==> config.mk <==
export PLATFORM = asap7
export DESIGN_NAME = fpu_arbiter
export DESIGN_NICKNAME = d
export VERILOG_FILES = /design/src/rtl/fpu_arbiter.sv
export SDC_FILE = /design/constraint.sdc
export NUM_CORES = 1
export LEC_CHECK = 0
export ABC_AREA = 1
export ABC_CLOCK_PERIOD_IN_PS = 437
export BUFFER_PORTS_ARGS = -buffer_cell BUFx2_ASAP7_75t_R
export CELL_PAD_IN_SITES_DETAIL_PLACEMENT = 1
export CELL_PAD_IN_SITES_GLOBAL_PLACEMENT = 1
export CORE_MARGIN = 1
export CORE_UTILIZATION = 43
export CORNER = WC
export DETAILED_ROUTE_END_ITERATION = 6
export PLACE_DENSITY = 0.93
export SYNTH_ARGS = -nofsm -noshare
export SYNTH_HDL_FRONTEND = slang
export SYNTH_SLANG_ARGS = --single-unit
export TNS_END_PERCENT = 50
==> constraint.sdc <==
# times in ps, capacitances in fF
create_clock -name clock100KHz -period 437 [get_ports clock100KHz]
set_clock_uncertainty 20 [all_clocks]
set_input_delay 21.85 -clock clock100KHz [delete_from_list [all_inputs] [get_ports clock100KHz]]
set_output_delay 21.85 -clock clock100KHz [all_outputs]
set_load 2 [all_outputs]
==> src/rtl/fpu_arbiter.sv <==
// fpu_arbiter: round-robin arbiter and sequencer in front of a single fpu adder.
//
// Two requesters each offer an operand pair over a valid/ready handshake. The
// winner's operands are driven to the fpu and held for SETTLE_CYCLES cycles.
// The fpu result and status are then captured and returned on that
// requester's response channel, and held there until the requester consumes
// them.
//
// Ports
//   clock100KHz                       system clock, rising edge
//   reset                             asynchronous, active-low
//   req0_valid/ready/a/b              requester 0 operand channel
//   req1_valid/ready/a/b              requester 1 operand channel
//   rsp0_valid/ready/data/status      requester 0 result channel
//   rsp1_valid/ready/data/status      requester 1 result channel
//   fpu_op_A, fpu_op_B                operands to the fpu (registered)
//   fpu_data_in, fpu_status_in        result and status from the fpu
//   busy                              high whenever a transaction is in flight
//
// Optional build macro FPU_ARB_ERR_CNT_EN adds the ovf_count and unf_count
// outputs. These are saturating counters of captured overflow and underflow
// statuses.

module fpu_arbiter #(
  parameter int unsigned SETTLE_CYCLES = 128,
  parameter int unsigned CNT_W         = 8
) (
  input  logic        clock100KHz,
  input  logic        reset,
  input  logic        req0_valid,
  output logic        req0_ready,
  input  logic [31:0] req0_a,
  input  logic [31:0] req0_b,
  input  logic        req1_valid,
  output logic        req1_ready,
  input  logic [31:0] req1_a,
  input  logic [31:0] req1_b,
  output logic        rsp0_valid,
  input  logic        rsp0_ready,
  output logic [31:0] rsp0_data,
  output logic [3:0]  rsp0_status,
  output logic        rsp1_valid,
  input  logic        rsp1_ready,
  output logic [31:0] rsp1_data,
  output logic [3:0]  rsp1_status,
  output logic [31:0] fpu_op_A,
  output logic [31:0] fpu_op_B,
  input  logic [31:0] fpu_data_in,
  input  logic [3:0]  fpu_status_in,
`ifdef FPU_ARB_ERR_CNT_EN
  output logic [7:0]  ovf_count,
  output logic [7:0]  unf_count,
`endif
  output logic        busy
);

  typedef enum logic [2:0] {
    StIdle,
    StIssue,
    StSettle,
    StCapture,
    StRespond
  } state_e;

  state_e             state_q, state_d;
  logic               last_grant_q;
  logic               grant_id_q;
  logic [31:0]        op_a_q, op_b_q;
  logic [CNT_W-1:0]   cnt_q;
  logic               grant0, grant1;
  logic               rsp_fire;

  // On a tie, the requester that was not served last wins.
  assign grant0 = req0_valid && (!req1_valid || last_grant_q);
  assign grant1 = req1_valid && (!req0_valid || !last_grant_q);

  assign rsp_fire = grant_id_q ? (rsp1_valid && rsp1_ready) : (rsp0_valid && rsp0_ready);

  assign busy = (state_q != StIdle);

  always_comb begin
    state_d    = state_q;
    req0_ready = 1'b0;
    req1_ready = 1'b0;
    case (state_q)
      StIdle: begin
        // Ready is combinational on valid so the accept costs no extra cycle.
        req0_ready = grant0;
        req1_ready = grant1;
        if (grant0 || grant1) state_d = StIssue;
      end
      StIssue:   state_d = StSettle;
      StSettle:  if (cnt_q == CNT_W'(SETTLE_CYCLES - 1)) state_d = StCapture;
      StCapture: state_d = StRespond;
      StRespond: if (rsp_fire) state_d = StIdle;
      default:   state_d = StIdle;
    endcase
  end

  always_ff @(posedge clock100KHz or negedge reset) begin
    if (!reset) begin
      state_q <= StIdle;
    end else begin
      state_q <= state_d;
    end
  end

  always_ff @(posedge clock100KHz or negedge reset) begin
    if (!reset) begin
      last_grant_q <= 1'b1;
      grant_id_q   <= 1'b0;
      op_a_q       <= '0;
      op_b_q       <= '0;
      cnt_q        <= '0;
      fpu_op_A     <= '0;
      fpu_op_B     <= '0;
      rsp0_valid   <= 1'b0;
      rsp0_data    <= '0;
      rsp0_status  <= '0;
      rsp1_valid   <= 1'b0;
      rsp1_data    <= '0;
      rsp1_status  <= '0;
    end else begin
      case (state_q)
        StIdle: begin
          if (req0_ready || req1_ready) begin
            op_a_q       <= req1_ready ? req1_a : req0_a;
            op_b_q       <= req1_ready ? req1_b : req0_b;
            grant_id_q   <= req1_ready;
            last_grant_q <= req1_ready;
          end
        end
        StIssue: begin
          fpu_op_A <= op_a_q;
          fpu_op_B <= op_b_q;
          cnt_q    <= '0;
        end
        StSettle: begin
          cnt_q <= cnt_q + 1'b1;
        end
        StCapture: begin
          // Only the granted channel is written; the other one stays untouched.
          if (grant_id_q) begin
            rsp1_data   <= fpu_data_in;
            rsp1_status <= fpu_status_in;
            rsp1_valid  <= 1'b1;
          end else begin
            rsp0_data   <= fpu_data_in;
            rsp0_status <= fpu_status_in;
            rsp0_valid  <= 1'b1;
          end
        end
        StRespond: begin
          if (rsp_fire) begin
            if (grant_id_q) rsp1_valid <= 1'b0;
            else            rsp0_valid <= 1'b0;
          end
        end
        default: ;
      endcase
    end
  end

`ifdef FPU_ARB_ERR_CNT_EN
  always_ff @(posedge clock100KHz or negedge reset) begin
    if (!reset) begin
      ovf_count <= '0;
      unf_count <= '0;
    end else if (state_q == StCapture) begin
      if (fpu_status_in == 4'b0100 && ovf_count != 8'hFF) ovf_count <= ovf_count + 1'b1;
      if (fpu_status_in == 4'b1000 && unf_count != 8'hFF) unf_count <= unf_count + 1'b1;
    end
  end
`endif

endmodule

==> asap7_excerpts/config.mk <==
# From asap7/config.mk (excerpt)
# The design's config.mk overrides what is set with ?=.
export DONT_USE_CELLS          = *x1p*_ASAP7* *xp*_ASAP7*
export DONT_USE_CELLS          += SDF* ICG*
export PLACE_DENSITY ?= 0.60
export MIN_ROUTING_LAYER       ?= M2
export MIN_CLK_ROUTING_LAYER   ?= M4
export MAX_ROUTING_LAYER       ?= M7
==> asap7_excerpts/tech.lef <==
# From asap7/lef/asap7_tech_1x_201209.lef (excerpt)
LAYER M1
  TYPE ROUTING ;
  DIRECTION VERTICAL ;
  PITCH 0.036 ;
  WIDTH 0.018 ;
END M1
LAYER M2
  TYPE ROUTING ;
  DIRECTION HORIZONTAL ;
  WIDTH 0.018 ;
  PITCH 0.045 0.036 ;
END M2
LAYER M3
  TYPE ROUTING ;
  DIRECTION VERTICAL ;
  PITCH 0.036 ;
  WIDTH 0.018 ;
END M3
LAYER M4
  TYPE ROUTING ;
  DIRECTION HORIZONTAL ;
  PITCH 0.048 ;
  WIDTH 0.024 ;
END M4
LAYER M5
  TYPE ROUTING ;
  DIRECTION VERTICAL ;
  PITCH 0.048 ;
  WIDTH 0.024 ;
END M5
LAYER M6
  TYPE ROUTING ;
  DIRECTION HORIZONTAL ;
  PITCH 0.064 ;
  WIDTH 0.032 ;
END M6
LAYER M7
  TYPE ROUTING ;
  DIRECTION VERTICAL ;
  PITCH 0.064 ;
  WIDTH 0.032 ;
  TYPE ROUTING ;
  DIRECTION VERTICAL ;
END M7
# From asap7/lef/asap7sc7p5t_28_R_1x_220121a.lef (excerpt)
SITE asap7sc7p5t
  CLASS CORE ;
  SIZE 0.054 BY 0.270 ;
END asap7sc7p5t
==> asap7_excerpts/setRC.tcl <==
# From asap7/setRC.tcl (excerpt)
# Resistance in kohm and capacitance in fF, per um of wire. Final timing uses extracted values instead.
set_layer_rc -layer M2 -resistance 4.62311E-02 -capacitance 1.84542E-01
set_layer_rc -layer M3 -resistance 3.63251E-02 -capacitance 1.53955E-01
set_layer_rc -layer M4 -resistance 2.03083E-02 -capacitance 1.89434E-01
set_layer_rc -layer M5 -resistance 1.93005E-02 -capacitance 1.71593E-01
set_layer_rc -layer M6 -resistance 1.18619E-02 -capacitance 1.76146E-01
set_layer_rc -layer M7 -resistance 1.25311E-02 -capacitance 1.47030E-01
set_wire_rc -signal -resistance 3.23151E-02 -capacitance 1.73323E-01
set_wire_rc -clock -resistance 5.13971E-02 -capacitance 1.44549E-01
==> asap7_excerpts/cells.lib <==
/* An excerpt, not the whole library; the values are those that the flow read. Cells: for some kinds
   of gate, the type with the most total area after synthesis. It also covers part of the worst
   setup path after synthesis. Delay tables are given for some arcs of that path, cut to the rows
   and columns near its slews and loads. Units and nominal conditions, the same in each file, are
   given once. Other cells, attributes and tables are omitted. */
/* asap7/lib/NLDM/asap7sc7p5t_AO_RVT_SS_nldm_211120.lib.gz */
library (asap7sc7p5t_AO_RVT_SS_nldm_211120) {
  delay_model : table_lookup;
  capacitive_load_unit (1,ff);
  leakage_power_unit : "1pW";
  time_unit : "1ps";
  voltage_unit : "1V";
  nom_temperature : 100;
  nom_voltage : 0.63;
  operating_conditions (PVT_0P63V_100C) {
    process : 1;
    temperature : 100;
    voltage : 0.63;
  }
  lu_table_template (delay_template_7x7_x1) {
    variable_1 : input_net_transition;
    variable_2 : total_output_net_capacitance;
  }
  cell (AO21x1_ASAP7_75t_R) {
    area : 0.08748;
    leakage_power () {
      value : 1595.57;
    }
    pin (Y) {
      direction : output;
      function : "(A1 * A2) + (B)";
    }
    pin (A1) {
      direction : input;
      capacitance : 0.514506;
    }
    pin (A2) {
      direction : input;
      capacitance : 0.528252;
    }
    pin (B) {
      direction : input;
      capacitance : 0.529141;
    }
  }
  cell (AO21x2_ASAP7_75t_R) {
    area : 0.10206;
    pin (Y) {
      direction : output;
      function : "(A1 * A2) + (B)";
      timing () {
        related_pin : "A2";
        timing_sense : positive_unate;
        timing_type : combinational;
        cell_rise (delay_template_7x7_x1) {
          index_1 ("20, 40, 80");
          index_2 ("1.44, 2.88, 5.76");
          values ( \
            "34.1196, 39.844, 49.9204", \
            "40.4318, 46.1308, 56.1774", \
            "50.1129, 56.0026, 66.2054" \
          );
        }
      }
    }
    pin (A1) {
      direction : input;
      capacitance : 0.514953;
    }
    pin (A2) {
      direction : input;
      capacitance : 0.529686;
    }
    pin (B) {
      direction : input;
      capacitance : 0.530288;
    }
  }
}
/* asap7/lib/NLDM/asap7sc7p5t_INVBUF_RVT_SS_nldm_220122.lib.gz */
library (asap7sc7p5t_INVBUF_RVT_SS_nldm_211120) {
  lu_table_template (delay_template_7x7_x1) {
    variable_1 : input_net_transition;
    variable_2 : total_output_net_capacitance;
  }
  cell (BUFx2_ASAP7_75t_R) {
    area : 0.0729;
    pin (Y) {
      direction : output;
      function : "A";
      timing () {
        related_pin : "A";
        timing_sense : positive_unate;
        timing_type : combinational;
        cell_rise (delay_template_7x7_x1) {
          index_1 ("20, 40, 80, 160");
          index_2 ("2.88, 5.76");
          values ( \
            "35.1704, 44.8399", \
            "41.9959, 51.6744", \
            "52.3365, 62.1418", \
            "66.7068, 76.5867" \
          );
        }
      }
    }
    pin (A) {
      direction : input;
      capacitance : 0.5065;
    }
  }
  cell (INVx1_ASAP7_75t_R) {
    area : 0.04374;
    leakage_power () {
      value : 707.158;
    }
    pin (Y) {
      direction : output;
      function : "!A";
      timing () {
        related_pin : "A";
        timing_sense : negative_unate;
        timing_type : combinational;
        cell_rise (delay_template_7x7_x1) {
          index_1 ("20, 40, 80, 160");
          index_2 ("2.88, 5.76");
          values ( \
            "29.3156, 47.7034", \
            "36.9058, 55.3468", \
            "49.924, 70.5385", \
            "67.3146, 96.2208" \
          );
        }
      }
    }
    pin (A) {
      direction : input;
      capacitance : 0.578766;
    }
  }
}
/* asap7/lib/NLDM/asap7sc7p5t_OA_RVT_SS_nldm_211120.lib.gz */
library (asap7sc7p5t_OA_RVT_SS_nldm_211120) {
  cell (OAI21x1_ASAP7_75t_R) {
    area : 0.11664;
    leakage_power () {
      value : 1909.21;
    }
    pin (Y) {
      direction : output;
      function : "(!A1 * !A2) + (!B)";
    }
    pin (A1) {
      direction : input;
      capacitance : 1.02824;
    }
    pin (A2) {
      direction : input;
      capacitance : 0.874367;
    }
    pin (B) {
      direction : input;
      capacitance : 1.16756;
    }
  }
}
/* asap7/lib/NLDM/asap7sc7p5t_SEQ_RVT_SS_nldm_220123.lib */
library (asap7sc7p5t_SEQ_RVT_SS_nldm_220123) {
  lu_table_template (delay_template_7x7) {
    variable_1 : input_net_transition;
    variable_2 : total_output_net_capacitance;
  }
  cell (DFFASRHQNx1_ASAP7_75t_R) {
    area : 0.37908;
    leakage_power () {
      value : 4004.39;
    }
    pin (QN) {
      direction : output;
      function : "IQN";
      timing () {
        related_pin : "CLK";
        timing_sense : non_unate;
        timing_type : rising_edge;
        cell_fall (delay_template_7x7) {
          index_1 ("5, 10");
          index_2 ("2.88, 5.76, 11.52");
          values ( \
            "103.894, 124.444, 157.11", \
            "105.75, 126.286, 158.988" \
          );
        }
      }
    }
    pin (CLK) {
      direction : input;
      capacitance : 0.433982;
    }
    pin (D) {
      direction : input;
      capacitance : 0.527811;
    }
    pin (RESETN) {
      direction : input;
      capacitance : 0.704025;
    }
    pin (SETN) {
      direction : input;
      capacitance : 1.02641;
    }
    ff (IQN,IQNN) {
      clear : "!SETN";
      clocked_on : "CLK";
      next_state : "!D";
      preset : "!RESETN";
    }
  }
}
/* asap7/lib/NLDM/asap7sc7p5t_SIMPLE_RVT_SS_nldm_211120.lib.gz */
library (asap7sc7p5t_SIMPLE_RVT_SS_nldm_211120) {
  lu_table_template (delay_template_7x7_x1) {
    variable_1 : input_net_transition;
    variable_2 : total_output_net_capacitance;
  }
  cell (NAND3x1_ASAP7_75t_R) {
    area : 0.16038;
    pin (Y) {
      direction : output;
      function : "(!A) + (!B) + (!C)";
      timing () {
        related_pin : "B";
        timing_sense : negative_unate;
        timing_type : combinational;
        cell_fall (delay_template_7x7_x1) {
          index_1 ("80, 160, 320");
          index_2 ("0.72, 1.44, 2.88");
          values ( \
            "24.2397, 29.51, 38.3222", \
            "29.0118, 36.4948, 48.3528", \
            "31.806, 42.6332, 59.7241" \
          );
        }
      }
    }
    pin (A) {
      direction : input;
      capacitance : 1.2053;
    }
    pin (B) {
      direction : input;
      capacitance : 1.17111;
    }
    pin (C) {
      direction : input;
      capacitance : 1.11928;
    }
  }
  cell (NOR2x1_ASAP7_75t_R) {
    area : 0.08748;
    leakage_power () {
      value : 1352.53;
    }
    pin (Y) {
      direction : output;
      function : "(!A * !B)";
    }
    pin (A) {
      direction : input;
      capacitance : 0.940205;
    }
    pin (B) {
      direction : input;
      capacitance : 0.955654;
    }
  }
}
The excerpt's cells in the synthesized netlist
cells by type
  library cell      count  area of all instances (um^2)
  DFFASRHQNx1       215    81.502
  INVx1             281    12.291
  AO21x1            140    12.247
  NOR2x1            111    9.710
  OAI21x1           71     8.281
  BUFx2             32     2.333
  NAND3x1           2      0.321
  AO21x2            2      0.204
  other types (21)  303    30.428
  all cells         1,157  157.318

Cell delays on the worst setup path before layout
OpenSTA, ideal clock, no wires.

launch
  kind = register to register
  clock arrival at the launching flip-flop = 0.0 ps

arcs
  library cell  pins       edge in and out  slew at the input (ps)  load capacitance (fF)  arc delay (ps)
  DFFASRHQNx1   CLK to QN  rise to fall     0.0                     5.07                   117.7
  INVx1         A to Y     fall to rise     80.5                    5.08                   65.8
  NAND3x1       B to Y     rise to fall     87.3                    1.67                   31.6
  INVx1         A to Y     fall to rise     34.2                    4.69                   46.3
  BUFx2         A to Y     rise to rise     72.1                    5.28                   58.4
  AO21x2        A2 to Y    rise to rise     44.2                    0.53                   37.8

end of the path
  arrival = 357.7 ps
  data required time = 383.0 ps
  path slack = 25.3 ps

==> impl_summary.md <==
Placement
At the end of routability-driven placement, the weighted congestion stood at 0.577. The post-place instance area is between 150 and 200 um^2. Port buffering added 310 buffers. The HPWL after detailed placement is 3120 um.

In this run, placement finished with an instance count of 1794. The worst slack after detailed placement is -2.42 ps.

Finish
The count of fill cells added during filler insertion is 3187. Once layout is complete, the cells apart from fillers number ~2600. The fraction of layout cells with a size suffix above 1 is 0.506.

The area growth from synthesis to layout is 65.4%. The share of the core filled with cells is 0.722. The post-route standard cell area excluding fillers is about 260 um^2. The repair_antennas step left the layout with diodes totalling 0. In the final design database the tool counted 2651 nets.

Routing
The remaining number of nets flagged by the antenna check after routing is 0. The post-detailed-route wirelength per cell is 3.48 um. The routed design uses 1910 um of M4 wire. Dividing the detail-routed via count by the number of cells gives 7.28. Before antenna repair, the detailed router went through 4 iterations. For this run, design rule violations remaining after detail routing come to 0. The M2 wire length is between 2000 and 3000 um. The overall routed net length is 9190 um. In the detailed route, the total length drawn on M3 is 4290 um. The number of DRC markers after the initial detailed-route iteration is 582.

Summing over every cut layer, the via total after detailed routing is approximately 19000.

Logic synthesis
Summing every instance area after synthesis gives 157 um^2. By count the netlist is led by INVx1_ASAP7_75t_R (281), DFFASRHQNx1_ASAP7_75t_R (215), AO21x1_ASAP7_75t_R (140). The average instance in the mapped netlist occupies 0.136 um^2.

Of the synthesized area, sequential elements account for 0.518. After synthesis, the cell types taking the most area are DFFASRHQNx1_ASAP7_75t_R (52%), INVx1_ASAP7_75t_R (7.8%), AO21x1_ASAP7_75t_R (7.8%). For this run, the number of Yosys warnings is 1. The number of different library cells used by synthesis comes to 29. The share of the synthesized area in the top cell type is 0.518. The instance count of the mapped netlist is approximately 1200. The async set or reset register ratio after synthesis is 1.00.

The most repeated cell in the gate-level netlist after synthesis is INVx1_ASAP7_75t_R. The flip-flop and latch count after synthesis is 215. The commonest register cell after synthesis is DFFASRHQNx1_ASAP7_75t_R.

Summed over all instances, the cell type with the most area after synthesis is DFFASRHQNx1_ASAP7_75t_R.

Critical path
Data on the critical path arrives at its endpoint at 598 ps. The worst setup path is captured at a flop. The critical path start-end classification is reg -> reg.

Data on the critical path is required at its endpoint by between 500 and 600 ps. The maximum fanout along the worst path is 7. The kind of start point of the critical path is a flop.

Die
The core area is 360 um^2. The floorplan die height is 21.1 um. The initial core utilization is 0.437. The count of pins on the block boundary is 311. In this run the core area contains 70 standard-cell rows. The die footprint is 446 um^2. The die is roughly 21 um wide.

Flow run
The tool flagged a number of max-cap violations equal to 0.

CTS
The TritonCTS sink count is 215. The clock root buffer is BUFx4_ASAP7_75t_R. The latest clock arrival within the worst-skew pair is 153 ps.

TritonCTS built the clock tree. Clock-pin slew was measured on the worst setup and hold paths at between 20 and 30 ps. TritonCTS created 27 clock buffers.

The clock passes through at most 3 buffers. In this run the number of H-tree levels came out at 1.

Global route
The first global-routing pass estimated slightly above 9000 um of wire. For this run, the total global-route usage over all layers was measured as 0.163. The number of global-route vias before repair is 14500. Global routing finished with a remaining overflow of 0. The maximum number of pins on one net before global-route repair is between 70 and 80.

STA
The transition at the pin with the smallest max-transition slack is 240 ps. Setup violations remaining at the end of the flow were counted as 163. The final count of hold timing violations was 0. Timing would allow up to about 2000 MHz. Once routing completed, OpenROAD measured the worst setup slack at -72.2 ps. The total negative slack is -3349 ps.

Of the available clock period, the critical path in the final layout requires 1.17. The worst slew margin relative to its limit is 0.252. After layout, the minimum clock period comes to approximately 510 ps. The number of slew-limit violations in the final report came to 0. Setup repair after global routing could not meet its margin everywhere. Final hold analysis gives a worst-case slack of 12.6 ps.

Pwr
The worst vdd rail ir drop is 1820 uV. In this run the power density over the cells is 3860 nW/um^2. Overall power consumption after layout is estimated at 1.01 mW. The leakage power summed over all cells is 3060 nW.

Outcome
The final reports fail on setup timing. The run finished, with violations left.

Worst hold path
The tightest min-delay check is of the in -> reg type.
## worst max-delay path, stage by stage, from the launching register on
cell and delay (ps):
DFFASRHQNx1_ASAP7_75t_R 121, NAND2x2_ASAP7_75t_R 43, NOR2x2_ASAP7_75t_R 28, BUFx2_ASAP7_75t_R 37, BUFx4f_ASAP7_75t_R 32, OAI21x1_ASAP7_75t_R 23
BUFx3_ASAP7_75t_R 50, BUFx6f_ASAP7_75t_R 29, BUFx10_ASAP7_75t_R 33, NAND2x1_ASAP7_75t_R 22, OAI21x1_ASAP7_75t_R 23
## layout by cell type, fill, tap and decap left out, types with 59 or more instances in the layout
master	n
AND3x1_ASAP7_75t_R	67
INVx1_ASAP7_75t_R	280
NAND2x1_ASAP7_75t_R	59
AO21x1_ASAP7_75t_R	140
NOR2x1_ASAP7_75t_R	110
BUFx2_ASAP7_75t_R	1102
AOI21x1_ASAP7_75t_R	67
TIEHIx1_ASAP7_75t_R	215
OAI21x1_ASAP7_75t_R	71
DFFASRHQNx1_ASAP7_75t_R	215
## logic make-up after synthesis
logic type	count (synthesis)	share of synthesized area
AO/OA/AOI/OAI	286	0.187
buffers and inverters	347	0.118
other	1	0.000278
flip-flops	215	0.518
AND/OR/NAND/NOR	304	0.173
XOR/XNOR	4	0.00408
## final timing paths
path	start	to	slack, ps	cells past startpoint
setup / recovery	state_q[1]$_DFFE_PN0P_	op_a_q[26]$_DFFE_PN0P_	-72	10
min in group asynchronous	reset	op_a_q[13]$_DFFE_PN0P_	48	6
max in group asynchronous	reset	last_grant_q$_DFFE_PN1P_	226	6
hold reg to reg	cnt_q[4]$_DFFE_PN0P_	cnt_q[4]$_DFFE_PN0P_	86	1
hold / removal	req0_a[6]	op_a_q[6]$_DFFE_PN0P_	13	7
setup reg to reg	state_q[1]$_DFFE_PN0P_	op_a_q[26]$_DFFE_PN0P_	-72	10
## where the power goes
group	switching, mW	internal, mW
combinational	0.115	0.110
clock	0.189	0.222
sequential	0.0168	0.350
total	0.320	0.682
## state kept, by name, indices dropped and copies added (netlist names)
register	count
cnt_q	8
fpu_op_A	32
fpu_op_B	32
grant_id_q	1
last_grant_q	1
op_a_q	32
op_b_q	32
rsp0_data	32
rsp0_status	4
rsp0_valid	1
rsp1_data	32
rsp1_status	4
rsp1_valid	1
state_q	3
## cell type report
type	instances	area, um^2	share of cell area
Clock buffer	44	6.59	0.0253
Clock inverter	2	0.190	0.000729
Inverter	283	12.4	0.0478
Multi-Input combinational cell	594	58.2	0.224
Sequential cell	215	81.5	0.313
Tap cell	140	4.08	0.0157
Tie cell	215	9.40	0.0362
Timing Repair Buffer	1145	87.7	0.337
## metal layers
metal	vias to the layer above	part of all wire	GRT usage
M1	5934	-	-
M2	9983	0.27	0.332
M6	4	0.0036	0
M4	385	0.21	0.0492
M3	2866	0.47	0.365
M7	-	0.0011	0
M5	38	0.048	0.0458
## timing repair
action	4_1_cts	5_1_grt
cloned	2	7
setup buffers	7	14
pin swaps	2	1
hold buffers	373	396
setup endpoints to repair	35	117
hold endpoints to repair	316	64
Note: power is estimated with default switching activity, not from simulation.
